File: src/rtl/riscv_ctrl_pkg.sv
// Shared types and constants for the multi-cycle RISC-V control sequencer.
// State encodings are visible on state_dbg, so their values are fixed.
package riscv_ctrl_pkg;

    typedef enum logic [2:0] {
        S_IDLE    = 3'd0,
        S_FETCH   = 3'd1,
        S_DECODE  = 3'd2,
        S_EXECUTE = 3'd3,
        S_MEM     = 3'd4,
        S_WB      = 3'd5,
        S_FAULT   = 3'd6
    } state_t;

    localparam logic [6:0] OP_RTYPE = 7'b0110011;
    localparam logic [6:0] OP_IALU  = 7'b0010011;
    localparam logic [6:0] OP_LOAD  = 7'b0000011;
    localparam logic [6:0] OP_STORE = 7'b0100011;

    localparam logic [1:0] ALUOP_ADD   = 2'b00;
    localparam logic [1:0] ALUOP_FUNCT = 2'b10;

    localparam logic [1:0] FAULT_NONE    = 2'b00;
    localparam logic [1:0] FAULT_ILLEGAL = 2'b01;
    localparam logic [1:0] FAULT_TIMEOUT = 2'b10;

    function automatic logic is_legal_op(input logic [6:0] op);
        return (op == OP_RTYPE) || (op == OP_IALU) ||
               (op == OP_LOAD)  || (op == OP_STORE);
    endfunction

endpackage

File: src/rtl/mem_wait_timer.sv
// Counts consecutive not-ready cycles of a memory request and flags expiry.
// MEM_TIMEOUT = 0 turns the timer off so the requester waits forever.
module mem_wait_timer #(
    parameter int MEM_TIMEOUT = 16
) (
    input  logic clk,
    input  logic reset,
    input  logic clear,
    input  logic ready,
    input  logic waiting,
    output logic expired
);

    localparam int CW   = (MEM_TIMEOUT > 2) ? $clog2(MEM_TIMEOUT) : 1;
    localparam int LAST = (MEM_TIMEOUT > 0) ? MEM_TIMEOUT - 1 : 0;

    logic [CW-1:0] wait_cnt;

    // NOTE: sequential state is updated with non-blocking assignments only,
    // so every flop samples pre-edge values regardless of block ordering.
    always_ff @(posedge clk or posedge reset) begin
        if (reset) begin
            wait_cnt <= '0;
        end else if (clear || ready || !waiting) begin
            wait_cnt <= '0;
        end else begin
            wait_cnt <= wait_cnt + 1'b1;
        end
    end

    // A ready in the expiry cycle wins, hence the !ready term.
    assign expired = (MEM_TIMEOUT != 0) && waiting && !ready &&
                     (wait_cnt == CW'(LAST));

endmodule

File: src/rtl/multicycle_controller.sv
// Multi-cycle instruction sequencer: FETCH/DECODE/EXECUTE/MEM/WB with a
// memory-ready handshake, wait timeout, retire counter and sticky fault.
module multicycle_controller
    import riscv_ctrl_pkg::*;
#(
    parameter int MEM_TIMEOUT = 16,
    parameter int CNT_W       = 32
) (
    input  logic             clk,
    input  logic             reset,
    input  logic [6:0]       opcode,
    input  logic             mem_ready,
    output logic             imem_req,
    output logic             pc_write,
    output logic             ir_write,
    output logic             reg_write,
    output logic             alu_src,
    output logic [1:0]       alu_op,
    output logic             mem_read,
    output logic             mem_write,
    output logic             mem2reg,
    output logic             mdr_write,
    output logic [CNT_W-1:0] retired,
    output logic             fault,
    output logic [1:0]       fault_code,
    output logic [2:0]       state_dbg
);

    state_t     state, state_next;
    logic [6:0] op_q;
    logic       retire;
    logic       fault_set;
    logic [1:0] fault_kind;
    logic       waiting;
    logic       timer_clear;
    logic       expired;

    assign waiting     = (state == S_FETCH) || (state == S_MEM);
    assign timer_clear = (state_next != state);

    mem_wait_timer #(.MEM_TIMEOUT(MEM_TIMEOUT)) u_timer (
        .clk     (clk),
        .reset   (reset),
        .clear   (timer_clear),
        .ready   (mem_ready),
        .waiting (waiting),
        .expired (expired)
    );

    always_ff @(posedge clk or posedge reset) begin
        if (reset) begin
            state      <= S_IDLE;
            op_q       <= '0;
            retired    <= '0;
            fault_code <= FAULT_NONE;
        end else begin
            state <= state_next;
            if (state == S_DECODE) op_q <= opcode;
            if (retire) retired <= retired + CNT_W'(1);
            if (fault_set) fault_code <= fault_kind;
        end
    end

    // NOTE: every output of this block gets a default first, so no path
    // through the case statement can infer a latch.
    always_comb begin
        state_next = state;
        imem_req   = 1'b0;
        pc_write   = 1'b0;
        ir_write   = 1'b0;
        reg_write  = 1'b0;
        alu_src    = 1'b0;
        alu_op     = ALUOP_ADD;
        mem_read   = 1'b0;
        mem_write  = 1'b0;
        mem2reg    = 1'b0;
        mdr_write  = 1'b0;
        retire     = 1'b0;
        fault_set  = 1'b0;
        fault_kind = FAULT_NONE;

        case (state)
            S_IDLE: state_next = S_FETCH;
            S_FETCH: begin
                imem_req = 1'b1;
                if (mem_ready) begin
                    pc_write   = 1'b1;
                    ir_write   = 1'b1;
                    state_next = S_DECODE;
                end else if (expired) begin
                    fault_set  = 1'b1;
                    fault_kind = FAULT_TIMEOUT;
                    state_next = S_FAULT;
                end
            end
            S_DECODE: begin
                if (is_legal_op(opcode)) begin
                    state_next = S_EXECUTE;
                end else begin
                    fault_set  = 1'b1;
                    fault_kind = FAULT_ILLEGAL;
                    state_next = S_FAULT;
                end
            end
            S_EXECUTE: begin
                case (op_q)
                    OP_RTYPE: begin
                        alu_op     = ALUOP_FUNCT;
                        state_next = S_WB;
                    end
                    OP_IALU: begin
                        alu_src    = 1'b1;
                        alu_op     = ALUOP_FUNCT;
                        state_next = S_WB;
                    end
                    OP_LOAD, OP_STORE: begin
                        alu_src    = 1'b1;
                        state_next = S_MEM;
                    end
                    default: begin
                        fault_set  = 1'b1;
                        fault_kind = FAULT_ILLEGAL;
                        state_next = S_FAULT;
                    end
                endcase
            end
            S_MEM: begin
                // Address path held stable for the whole request.
                alu_src   = 1'b1;
                mem_read  = (op_q == OP_LOAD);
                mem_write = (op_q != OP_LOAD);
                if (mem_ready) begin
                    if (op_q == OP_LOAD) begin
                        mdr_write  = 1'b1;
                        state_next = S_WB;
                    end else begin
                        retire     = 1'b1;
                        state_next = S_FETCH;
                    end
                end else if (expired) begin
                    fault_set  = 1'b1;
                    fault_kind = FAULT_TIMEOUT;
                    state_next = S_FAULT;
                end
            end
            S_WB: begin
                reg_write = 1'b1;
                mem2reg   = (op_q == OP_LOAD);
                if (op_q == OP_RTYPE || op_q == OP_IALU) begin
                    alu_src = (op_q == OP_IALU);
                    alu_op  = ALUOP_FUNCT;
                end
                retire     = 1'b1;
                state_next = S_FETCH;
            end
            S_FAULT: state_next = S_FAULT;
            default: state_next = S_IDLE;
        endcase
    end

    assign fault     = (state == S_FAULT);
    assign state_dbg = state;

endmodule
File: config.mk
export PLATFORM = asap7
export DESIGN_NAME = multicycle_controller
export DESIGN_NICKNAME = d
export VERILOG_FILES = /design/src/rtl/riscv_ctrl_pkg.sv /design/src/rtl/mem_wait_timer.sv /design/src/rtl/multicycle_controller.sv
export SDC_FILE = /design/constraint.sdc
export NUM_CORES = 1
export LEC_CHECK = 0
export ABC_AREA = 1
export ABC_CLOCK_PERIOD_IN_PS = 190
export BUFFER_PORTS_ARGS = -buffer_cell BUFx2_ASAP7_75t_R
export CAP_MARGIN = 20
export CORE_ASPECT_RATIO = 1.25
export CORE_MARGIN = 0.5
export CORE_UTILIZATION = 50
export CORNER = BC
export DETAILED_ROUTE_END_ITERATION = 12
export GPL_TIMING_DRIVEN = 0
export PLACE_DENSITY = 0.74
export SLEW_MARGIN = 20
export SYNTH_ARGS = -nofsm -noshare
export SYNTH_HDL_FRONTEND = slang
export SYNTH_SLANG_ARGS = --single-unit
File: constraint.sdc
# times in ps, capacitances in fF
create_clock -name clk -period 190 [get_ports clk]
set_input_delay 9.5 -clock clk [delete_from_list [all_inputs] [get_ports clk]]
set_output_delay 9.5 -clock clk [all_outputs]
set_load 5 [all_outputs]
## Yosys cells after proc, flatten, opt, wreduce, memory -nomap -nowiden

Index checks and enable logic that the tools add are counted.

- Register bits after elaboration: 48
- Latch bits: 0
- Memory bits (writable): 0
- ROM bits: 0
- Input bits: 10
- Output and inout port bits: 49
- Word-level logic and storage cells: 79
- Memories kept: 0

- Add/sub/neg operators: 2
- Multipliers: 0
- Div/mod/pow operators: 0
- Order comparisons: 0
- Equal/unequal tests: 17
- Shift-type cells: 0
- Multiplexer cells: 37
- Bitwise logic cells: 0
- Reductions and logical operators: 18

Operators with widths:

| cell | number |
|---|---|
| adder 32 x 1 -> 32 bit (second input constant) | 1 |
| equality test 7 x 6 -> 1 bit (second input constant) | 4 |
| 2-to-1 mux 1 bit | 20 |
| case mux 3 bit (6 select lines) | 1 |
| 2-to-1 mux 3 bit | 5 |
| equality test 7 x 2 -> 1 bit (second input constant) | 2 |
| equality test 7 x 5 -> 1 bit (second input constant) | 2 |
| equality test 3 bit (second input constant) | 3 |
| 2-to-1 mux 2 bit | 4 |
| case mux 2 bit (2 select lines) | 2 |
| OR reduction 2 bit | 4 |
| logical OR 1 bit | 7 |
| inequality test 7 x 2 -> 1 bit (second input constant) | 1 |
| equality test 3 x 2 -> 1 bit (second input constant) | 2 |
| case mux 1 bit (3 select lines) | 2 |
| case mux 2 bit (3 select lines) | 1 |
| adder 4 x 1 -> 4 bit (second input constant) | 1 |
| equality test 4 bit (second input constant) | 1 |
| 2-to-1 mux 4 bit | 1 |
| OR reduction 4 bit | 1 |
| equality test 3 x 1 -> 1 bit (second input constant) | 1 |
| logical NOT 3 bit | 1 |
| inequality test 3 bit | 1 |
| OR reduction 3 bit | 1 |
| other kinds (3) | 5 |

## Longest topological paths before layout

Gate-level depths: netlist (run 1).

- Word-level depth: 11
- Gate-level depth with buffers: 11
- Mapped depth without buffers: 9

## Hierarchy

A second synthesis (run 1) with hierarchy kept.

- Cells, all modules: 343
- Area, all modules: 45.460 µm²

Modules (own cells, without submodules):

| module | instances | cells each | area each (µm²) | seq. area each (µm²) |
|---|---|---|---|---|
| multicycle_controller | 1 | 317 | 42.078 | 16.680 |
| mem_wait_timer | 1 | 26 | 3.383 | 1.516 |

## Least setup slack after synthesis (run 1)

Ideal clock, no wire load.

- Kind: register -> register
- Start: register state[2], in the netlist state_dbg[2]
- End: register retired[12]
- Library setup time: 15.3 ps
- Arrival: 216.1 ps
- Data required time: 174.7 ps
- Path slack: -41.4 ps
- Stages on the path, launching flop included: 10
- Buffers on the path: 0
- Clock period less this slack: 231.4 ps
- Cell sequence: DFFASRHQNx1 INVx4 AND3x4 OAI21x1 OAI21x1 INVx3 NOR2x2 NAND2x2 NOR2x1 XOR2x1

- Cells in the longest elaborated chain, start to end: 2
- Elaborated cells on any way between the ends: 3
- Classes of those cells: 2 x eq/ne; 1 x mux

Ends and longest elaborated chain:

| element | line | RTL |
|---|---|---|
| start: declaration | multicycle_controller.sv:29 | `state_t state, state_next;` |
| start signal: assignment | multicycle_controller.sv:57 | `state <= state_next;` |
| equality test 3 bit | multicycle_controller.sv:82 | `case (state)` |
| case mux 1 bit (2 select lines) * | multicycle_controller.sv:82 |  |
| end signal: assignment | multicycle_controller.sv:59 | `if (retire) retired <= retired + CNT_W'(1);` |
| end: declaration | multicycle_controller.sv:23 | `output logic [CNT_W-1:0] retired,` |

Mark *: on every way between the ends. The rest lies on a longest branch, timed or not.
A chain may end at the register's enable or synchronous reset.

## Worst setup path in the final report (run 1)

- Start: register state[1], in the netlist state_dbg[1]
- End: register retired[16]

Same word-level chain as after synthesis.

==> results of run 1 <==
==> cells in the mapped netlist (4+ instances only) <==
library cell / n / share of area, %
INVx1: 53 / 5.5
DFFASRHQNx1: 48 / 43
NOR2x1: 32 / 6.6
NAND2x1: 20 / 4.1
XOR2x2: 20 / 7.6
AND3x1: 17 / 3.5
AO21x1: 16 / 3.3
AND2x2: 15 / 3.1
OAI21x1: 11 / 3.0
AOI21x1: 7 / 1.9
NOR3x1: 6 / 2.3
BUFx2: 5 / 0.86
NAND3x1: 5 / 1.9
AND4x1: 4 / 0.97
OA21x2: 4 / 0.97
XOR2x1: 4 / 1.7
==> layout make-up <==
type                    instances  area, um^2  area share, %
plain buffers                   5      0.5103         0.8627
clock buffers                   6      0.5395         0.9120
clock inverters                 2      0.1750         0.2958
inverters                      60       2.931          4.954
multi-input cells             180       21.26          35.94
flip-flops and latches         48       18.20          30.76
well taps                      74       2.158          3.648
tie cells                      49       2.143          3.623
repair buffers                131       11.24          19.00
==> worst max-delay path: cells and delay by family (launching register included) <==
kind	cells	cell delay [ps]
buffers and inverters	4	61
DFF	1	50
and+or+nand+nor	3	42
AOI/OAI and AO/OA	3	46
==> cell families (layout without fill, tap and decap cells) <==
family,after synthesis,in the layout,share of synthesized area (%)
AND/OR/NAND/NOR,114,114,27.80
AO/OA/AOI/OAI,41,41,10.37
buffers and inverters,69,204,8.817
XOR/XNOR,25,25,9.647
other,2,49,0.2075
flip-flops,48,48,43.15
==> worst paths after layout <==
path                       cells after the start  slack [ps]       endpoint     startpoint
max                                           10         -26    retired[16]   state_dbg[1]
min                                            3           8    retired[31]          reset
max reg2reg                                   10         -26    retired[16]   state_dbg[1]
min reg2reg                                    1          39  fault_code[0]  fault_code[0]
max in group asynchronous                      3         147     retired[8]          reset
min in group clk                               5          10   state_dbg[0]      mem_ready
==> power breakdown <==
group / internal [mW] / total (mW) / leakage (nW) / switching, mW
Sequential: 0.409 / 0.469 / 5.46 / 0.0597
Clock: 0.0672 / 0.198 / 0.500 / 0.130
Combinational: 0.459 / 0.957 / 29.8 / 0.497
==> cells in the final DEF (no fill, tap or decap), types with 7 or more instances in the layout <==
cell type / synthesis / layout
NAND2x1: 20 / 15
NOR2x1: 32 / 28
AOI21x1: 7 / 7
DFFASRHQNx1: 48 / 48
TIEHIx1: 1 / 48
AND2x2: 15 / 15
AO21x1: 16 / 15
XOR2x2: 20 / 20
AND3x1: 17 / 13
NAND2x2: 3 / 8
INVx1: 53 / 48
INVx2: 3 / 7
BUFx3: 1 / 41
OAI21x1: 11 / 11
BUFx6f: 3 / 14
BUFx2: 5 / 81
==> what timing repair did <==
item	CTS	global route
pin swaps	24	14
hold endpoints to repair	32	0
resized for setup	38	19
setup buffers	38	14
setup endpoints to repair	50	53
hold buffers	24	0
==> state kept, by name (all words and copies together) (netlist names) <==
signal and flops:
u_timer.wait_cnt 4, op_q 7, state_dbg 3, retired 32, fault_code 2
==> routing by layer <==
metal  up-vias  GRT usage [%]  part of all wire, %  wire, um
M5           0          2.857                  3.0        23
M1        1227              -                    -         -
M2        1669          18.28                   35       263
M6           0              0                    0         0
M4          32          2.219                  5.4        41
M3         139          22.87                   57       433
M7           -              0                    0         0
==> results.sh, run 1 <==
export IMPL_outcome="finished with violations"
export IMPL_violations="negative setup slack"
export IMPL_fin_cells=555
export IMPL_final_max_slew_viol_count=0
export IMPL_startpoint_type="flop"
export IMPL_avgSynthCellArea_um2=0.1410
export IMPL_nNetsFinal=490
export IMPL_timing_final_ws_setup_ps=-25.55
export IMPL_wl_per_cell_um=1.373
export IMPL_rsz0062_at_grt="true"
export IMPL_crit_path_frequent_cell="BUFx3"
export IMPL_setup_violations_final=44
export IMPL_row_count=37
export IMPL_synthFlopType="DFFASRHQNx1"
export IMPL_vias_per_cell=5.526
export IMPL_slew_headroom_pct=52.51
export IMPL_pin_count=59
export IMPL_wl_um=762
export IMPL_cellLeakagePower_nw=35.73
export IMPL_cts_root_buf="BUFx2"
export IMPL_final_setup_skew_ps=4.414
export IMPL_crit_chain="BUFx3 -> AND3x4 -> OAI21x1 -> OAI21x1 -> BUFx3 -> NAND2x2 -> INVx2 -> BUFx3 -> AO21x1 -> AND2x2"
export IMPL_yosysSeqAreaShare_pct=43.15
export IMPL_required_ps=220
export IMPL_finalSetupTns_ps=-573.8
export IMPL_fp_coreArea_um2=81.46
export IMPL_drc_errors=0
export IMPL_placed_area_um2=50.64
export IMPL_diodes=0
export IMPL_synth_ff_latch_count=48
export IMPL_fmax_mhz=4639
export IMPL_drive_gt1_share_pct=46.36
export IMPL_antenna_left=0
export IMPL_hp_class="in2async"
export IMPL_fillers=444
export IMPL_track_usage_pct=9.583
export IMPL_hold_ws_ps=7.753
export IMPL_cpPeakStageDelay_ps=50
export IMPL_period_needed_ps=215.6
export IMPL_final_hold_viol_count=0
export IMPL_post_route_util_pct=72.62
export IMPL_syn_area_um2=42.17
export IMPL_path_clk_slew_ps=34
export IMPL_grt_max_degree=49
export IMPL_final_area_um2=59.15
export IMPL_pre_cts_ws_ps=-51.22
export IMPL_grt_pass1_wl_um=1297
export IMPL_max_vdd_ir_drop_v=0.007459
export IMPL_hpwl_um=514.8
export IMPL_worstMarginPinSlew_ps=152.0
export IMPL_htree_levels=2
export IMPL_worstPathMaxFanout=6
export IMPL_ys_types=36
export IMPL_yosysWarnings=1
export IMPL_cts_buffers=5
export IMPL_cap_viol_max_count=0
export IMPL_grt_pass1_vias=3051
export IMPL_io_buffers=57
export IMPL_crit_path_end_kind="flop"
export IMPL_syn_to_final_growth_pct=40.28
export IMPL_fin_crit_sh_pct=113.4
export IMPL_dr_pass1_iters=3
export IMPL_path_class="reg2reg"
export IMPL_grt_overflow_total=0
export IMPL_total_power_mw=1.623
export IMPL_insertion_delay_ps=43
export IMPL_synthArstFlopShare_pct=100.0
export IMPL_dp_cells=477
export IMPL_synth_cells=299
export IMPL_place_congestion=0.5516
export IMPL_dieHeight_um=11.27
export IMPL_cts_tree="done"
export IMPL_cp_arrival_ps=245
export IMPL_drt_iter0_markers=40
export IMPL_initial_core_util_pct=51.76
export IMPL_clk_path_buf_depth=2
export IMPL_power_density_nw_per_um2=27440
export IMPL_chipWidth_um=9.213
export IMPL_num_vias=3067
export IMPL_cts_sinks=48
export IMPL_crit_slowest_cell="DFFASRHQNx1"
export IMPL_dieArea_um2=103.8
Power figures use the tool's default switching activity.
==> run 2, diff against run 1 <==
Settings changed: GPL_ROUTABILITY_DRIVEN from default to 0, MAX_ROUTING_LAYER from default to M5, PLACE_DENSITY 0.74 to 0.77.
==> results.sh, run 2 (same netlist as run 1, synthesis figures left out) <==
export IMPL_track_usage_pct=12.31
export IMPL_worstMarginPinSlew_ps=168.4
export IMPL_antenna_left=0
export IMPL_cellLeakagePower_nw=34.82
export IMPL_fp_coreArea_um2=81.46
export IMPL_io_buffers=57
export IMPL_required_ps=220
export IMPL_vias_per_cell=5.606
export IMPL_worstPathMaxFanout=6
export IMPL_post_route_util_pct=71.81
export IMPL_hp_class="in2reg"
export IMPL_pin_count=59
export IMPL_final_max_slew_viol_count=0
export IMPL_pwr_share_comb_pct=59.4
export IMPL_grt_pass1_wl_um=1279
export IMPL_cts_tree="done"
export IMPL_htree_levels=2
export IMPL_rsz0062_at_grt="true"
export IMPL_reg_top3="retired (32), op_q (7), u_timer.wait_cnt (4)"
export IMPL_drive_gt1_share_pct=45.44
export IMPL_chipWidth_um=9.213
export IMPL_period_needed_ps=214.9
export IMPL_slew_headroom_pct=47.38
export IMPL_fin_crit_sh_pct=113.1
export IMPL_diodes=0
export IMPL_nNetsFinal=480
export IMPL_wl_per_cell_um=1.404
export IMPL_initial_core_util_pct=51.76
export IMPL_fmax_mhz=4654
export IMPL_finalSetupTns_ps=-514.2
export IMPL_cts_buffers=5
export IMPL_wl_um=765
export IMPL_cts_root_buf="BUFx2"
export IMPL_final_hold_viol_count=0
export IMPL_intPower_mw=0.9727
export IMPL_power_density_nw_per_um2=28420
export IMPL_crit_path_end_kind="flop"
export IMPL_dr_pass1_iters=2
export IMPL_seq_power_share_pct=28.0
export IMPL_fillers=401
export IMPL_syn_to_final_growth_pct=38.73
export IMPL_drc_errors=0
export IMPL_outcome="finished with violations"
export IMPL_cap_viol_max_count=0
export IMPL_largest_reg_flops=32
export IMPL_path_class="reg2reg"
export IMPL_dieHeight_um=11.27
export IMPL_grt_max_degree=49
export IMPL_grt_overflow_total=0
export IMPL_grt_pass1_vias=2962
export IMPL_final_setup_skew_ps=4.226
export IMPL_setup_violations_final=38
export IMPL_clk_path_buf_depth=2
export IMPL_insertion_delay_ps=42
export IMPL_timing_final_ws_setup_ps=-24.88
export IMPL_clock_power_share_pct=12.5
export IMPL_multi_input_area_um2=21.39
export IMPL_path_clk_slew_ps=31
export IMPL_top_register="retired"
export IMPL_cp_arrival_ps=245
export IMPL_power_switching_mw=0.6894
export IMPL_startpoint_type="flop"
export IMPL_drt_iter0_markers=17
export IMPL_netSwitchingFraction_pct=41.48
export IMPL_violations="negative setup slack"
export IMPL_layout_common_cells="BUFx2, DFFASRHQNx1, TIEHIx1"
export IMPL_reg2reg_slack_ps=-25
export IMPL_pre_cts_ws_ps=-50.48
export IMPL_seqCellArea_um2=18.20
export IMPL_row_count=37
export IMPL_max_vdd_ir_drop_v=0.009513
export IMPL_num_vias=3055
export IMPL_dieArea_um2=103.8
export IMPL_final_common_cell="BUFx2"
export IMPL_cts_sinks=48
export IMPL_hpwl_um=534.2
run 2: changes by cell type in the layout (fill, tap and decap cells not counted), sizes merged:
cell  delta
BUF      -9
INV      -1
run 2: path summary, 6_finish.rpt:
kind / from / endpoint / cells past startpoint
max in group asynchronous: reset / retired[2] / 3
min reg2reg: fault_code[0] / fault_code[0] / 1
max reg2reg: state_dbg[0] / retired[24] / 11
min: opcode[2] / op_q[2] / 4
min in group asynchronous: reset / op_q[1] / 3
max: state_dbg[0] / retired[24] / 11
run 2: power by group through the flow:
stage                     logic (mW)  clock network [mW]  registers [mW]
after floorplan                0.587                   0           0.485
after global placement         0.691                   0           0.491
after detailed placement       0.698                   0           0.493
after CTS                      0.916               0.211           0.466
after global routing            1.02               0.220           0.471
final                          0.988               0.208           0.466
run 2: through the flow:
| step | power [mW] | hold WS [ps] | instance area [um^2] | instances |
|---|---|---|---|---|
| floorplan | 1.072 | 12.42 | 44.31 | 346 |
| global placement | 1.182 | 25.15 | 50.62 | 477 |
| detailed placement | 1.191 | 25.20 | 50.64 | 477 |
| CTS | 1.593 | 0.2500 | 56.75 | 533 |
| global route | 1.715 | -0.002012 | 58.50 | 545 |
| finish | 1.662 | 3.008 | 58.50 | 545 |
run 2: layer usage:
| metal | track usage (%) | vias to the layer above | wire length (um) |
|---|---|---|---|
| M1 | - | 1208 | - |
| M6 | - | 0 | 0 |
| M5 | 2.692 | 0 | 32 |
| M2 | 19.36 | 1668 | 274 |
| M7 | - | - | 0 |
| M4 | 2.336 | 40 | 39 |
| M3 | 21.41 | 139 | 418 |
run 2: area by class of cell:
| class | instances | area share, % |
|---|---|---|
| Clock buffer | 7 | 1.221 |
| Tie cell | 49 | 3.664 |
| Buffer | 6 | 1.072 |
| Clock inverter | 1 | 0.1246 |
| Sequential cell | 48 | 31.11 |
| Tap cell | 74 | 3.689 |
| Inverter | 60 | 5.085 |
| Timing Repair Buffer | 120 | 17.47 |
| Multi-Input combinational cell | 180 | 36.57 |
run 2: repair_timing:
action / in CTS / in global routing
hold buffers: 16 / 4
setup buffers: 34 / 11
gates resized for setup: 31 / 24
hold endpoints to repair: 19 / 4
pin swaps: 15 / 9
setup endpoints to repair: 54 / 51
run 2: critical path, stage by stage (launching register included):
cell	delay [ps]
DFFASRHQNx1	47
BUFx6f	17
INVx5	6
AND3x4	22
INVx3	7
OAI21x1	9
BUFx6f	16
BUFx6f	14
NAND3x2	14
INVx3	11
NAND2x1	12
XOR2x2	25
==> run 3, diff against run 2 <==
Settings changed: REMOVE_ABC_BUFFERS from default to 1.
==> results.sh, run 3 (same netlist as run 1, synthesis figures left out) <==
export IMPL_slew_headroom_pct=50.15
export IMPL_hp_class="in2reg"
export IMPL_final_common_cell="BUFx2"
export IMPL_num_vias=3051
export IMPL_reg2reg_to="retired[20]"
export IMPL_vias_per_cell=5.537
export IMPL_antenna_left=0
export IMPL_drc_errors=0
export IMPL_grt_max_degree=49
export IMPL_cts_sinks=48
export IMPL_m4_length_um=43
export IMPL_rsz0062_at_grt="true"
export IMPL_cp_arrival_ps=244
export IMPL_hold_depth=4
export IMPL_cts_root_buf="BUFx2"
export IMPL_nNetsFinal=486
export IMPL_dr_pass1_iters=4
export IMPL_hp_start="opcode[2]"
export IMPL_violations="negative setup slack"
export IMPL_reg2reg_depth=9
export IMPL_outcome="finished with violations"
export IMPL_cts_buffers=5
export IMPL_final_max_slew_viol_count=0
export IMPL_hold_ws_ps=2.746
export IMPL_drt_iter0_markers=54
export IMPL_path_class="reg2reg"
export IMPL_crit_path_end_kind="flop"
export IMPL_timing_final_ws_setup_ps=-24.02
export IMPL_max_vdd_ir_drop_v=0.007629
export IMPL_dp_cells=468
export IMPL_netSwitchingFraction_pct=42.46
export IMPL_fin_cells=551
export IMPL_m2Wirelength_um=268
export IMPL_wl_um=762
export IMPL_intPower_mw=0.9172
export IMPL_dieHeight_um=11.27
export IMPL_track_usage_pct=11.91
export IMPL_startpoint_type="flop"
export IMPL_largest_reg_flops=32
export IMPL_cap_viol_max_count=0
export IMPL_io_buffers=57
export IMPL_cts_tree="done"
export IMPL_pre_cts_ws_ps=-88.11
export IMPL_power_switching_mw=0.6767
export IMPL_power_density_nw_per_um2=27030
export IMPL_worstMarginPinSlew_ps=159.5
export IMPL_fp_coreArea_um2=81.46
export IMPL_required_ps=220
export IMPL_clock_power_share_pct=12.3
export IMPL_insertion_delay_ps=43
export IMPL_pwr_share_comb_pct=57.9
export IMPL_syn_to_final_growth_pct=39.87
export IMPL_pin_count=59
export IMPL_initial_core_util_pct=51.76
export IMPL_chipWidth_um=9.213
export IMPL_cellLeakagePower_nw=35.73
export IMPL_worstPathMaxFanout=3
export IMPL_period_needed_ps=214.0
export IMPL_r2r_start="state_dbg[2]"
export IMPL_final_area_um2=58.98
export IMPL_row_count=37
export IMPL_hpwl_um=520.2
export IMPL_final_setup_skew_ps=5.188
export IMPL_seq_power_share_pct=29.8
export IMPL_clk_path_buf_depth=2
export IMPL_htree_levels=2
export IMPL_fin_crit_sh_pct=112.6
export IMPL_reg_top3="retired (32), op_q (7), u_timer.wait_cnt (4)"
export IMPL_layout_common_cells="BUFx2, DFFASRHQNx1, TIEHIx1"
export IMPL_placed_area_um2=49.66
export IMPL_dieArea_um2=103.8
export IMPL_final_hold_viol_count=0
export IMPL_setup_violations_final=40
export IMPL_diodes=0
export IMPL_grt_overflow_total=0
export IMPL_wl_per_cell_um=1.383
export IMPL_hold_end="op_q[2]"
export IMPL_fmax_mhz=4673
export IMPL_reg2reg_slack_ps=-24
export IMPL_grt_pass1_wl_um=1228
export IMPL_grt_pass1_vias=2934
export IMPL_path_clk_slew_ps=33
export IMPL_top_register="retired"
export IMPL_wl_m3_um=426
export IMPL_drive_gt1_share_pct=46.54
==> run 3: metal layers <==
metal	part of all wire [%]	track usage, %
M2	35	17.74
M6	0	-
M3	56	21.35
M4	5.6	2.413
M5	3.1	2.692
M7	0	-
==> run 3: how the worst max path moves through the flow <==
stage                             from           to  slack, ps  depth (start not counted)
after detailed placement  state_dbg[2]  retired[12]        -88                          9
after floorplan           state_dbg[0]  retired[11]        -74                          8
after global routing      state_dbg[0]  retired[20]        -29                          9
after CTS                 state_dbg[2]  retired[28]        -21                          9
final                     state_dbg[2]  retired[20]        -24                          9
after global placement    state_dbg[2]  retired[12]        -85                          9
==> run 3: layout make-up <==
type,count,area [um^2]
tie,49,2.143
clock buffer,6,0.5395
inverter,60,2.931
tap,74,2.158
sequential,48,18.20
fill,403,22.48
timing repair buffer,132,11.27
clock inverter,2,0.1750
multi-input combinational,180,21.56
==> run 3: power by group through the flow <==
| stage | clock network [mW] | logic, mW | registers [mW] |
|---|---|---|---|
| final | 0.196 | 0.923 | 0.475 |
| after global routing | 0.209 | 0.955 | 0.480 |
| after CTS | 0.200 | 0.865 | 0.475 |
| after detailed placement | 0 | 0.650 | 0.502 |
| after global placement | 0 | 0.645 | 0.501 |
| after floorplan | 0 | 0.539 | 0.495 |
==> run 3: metrics by stage <==
step                      utilization (%)  TNS [ps]  power [mW]
after detailed placement            60.96     -2119       1.153
after CTS                           69.86    -436.0       1.540
final                               72.40    -506.1       1.594
after global placement              60.95     -2058       1.146
after floorplan                         -     -1889       1.034
after global routing                72.40    -706.3       1.644
==> run 3: what timing repair did <==
| action | in CTS | in global routing |
|---|---|---|
| setup buffers | 39 | 14 |
| hold endpoints to repair | 17 | 4 |
| pin swaps | 23 | 11 |
| hold buffers | 19 | 4 |
| resized for setup | 38 | 19 |
| setup endpoints to repair | 50 | 44 |
==> run 3: critical path, stage by stage, from the launching register on <==
cell	delay, ps
DFFASRHQNx1	59
INVx4	10
AND3x4	21
OAI21x1	10
OAI21x1	18
BUFx6f	19
NAND3x2	10
BUFx6f	16
NOR2x2	7
XOR2x2	25
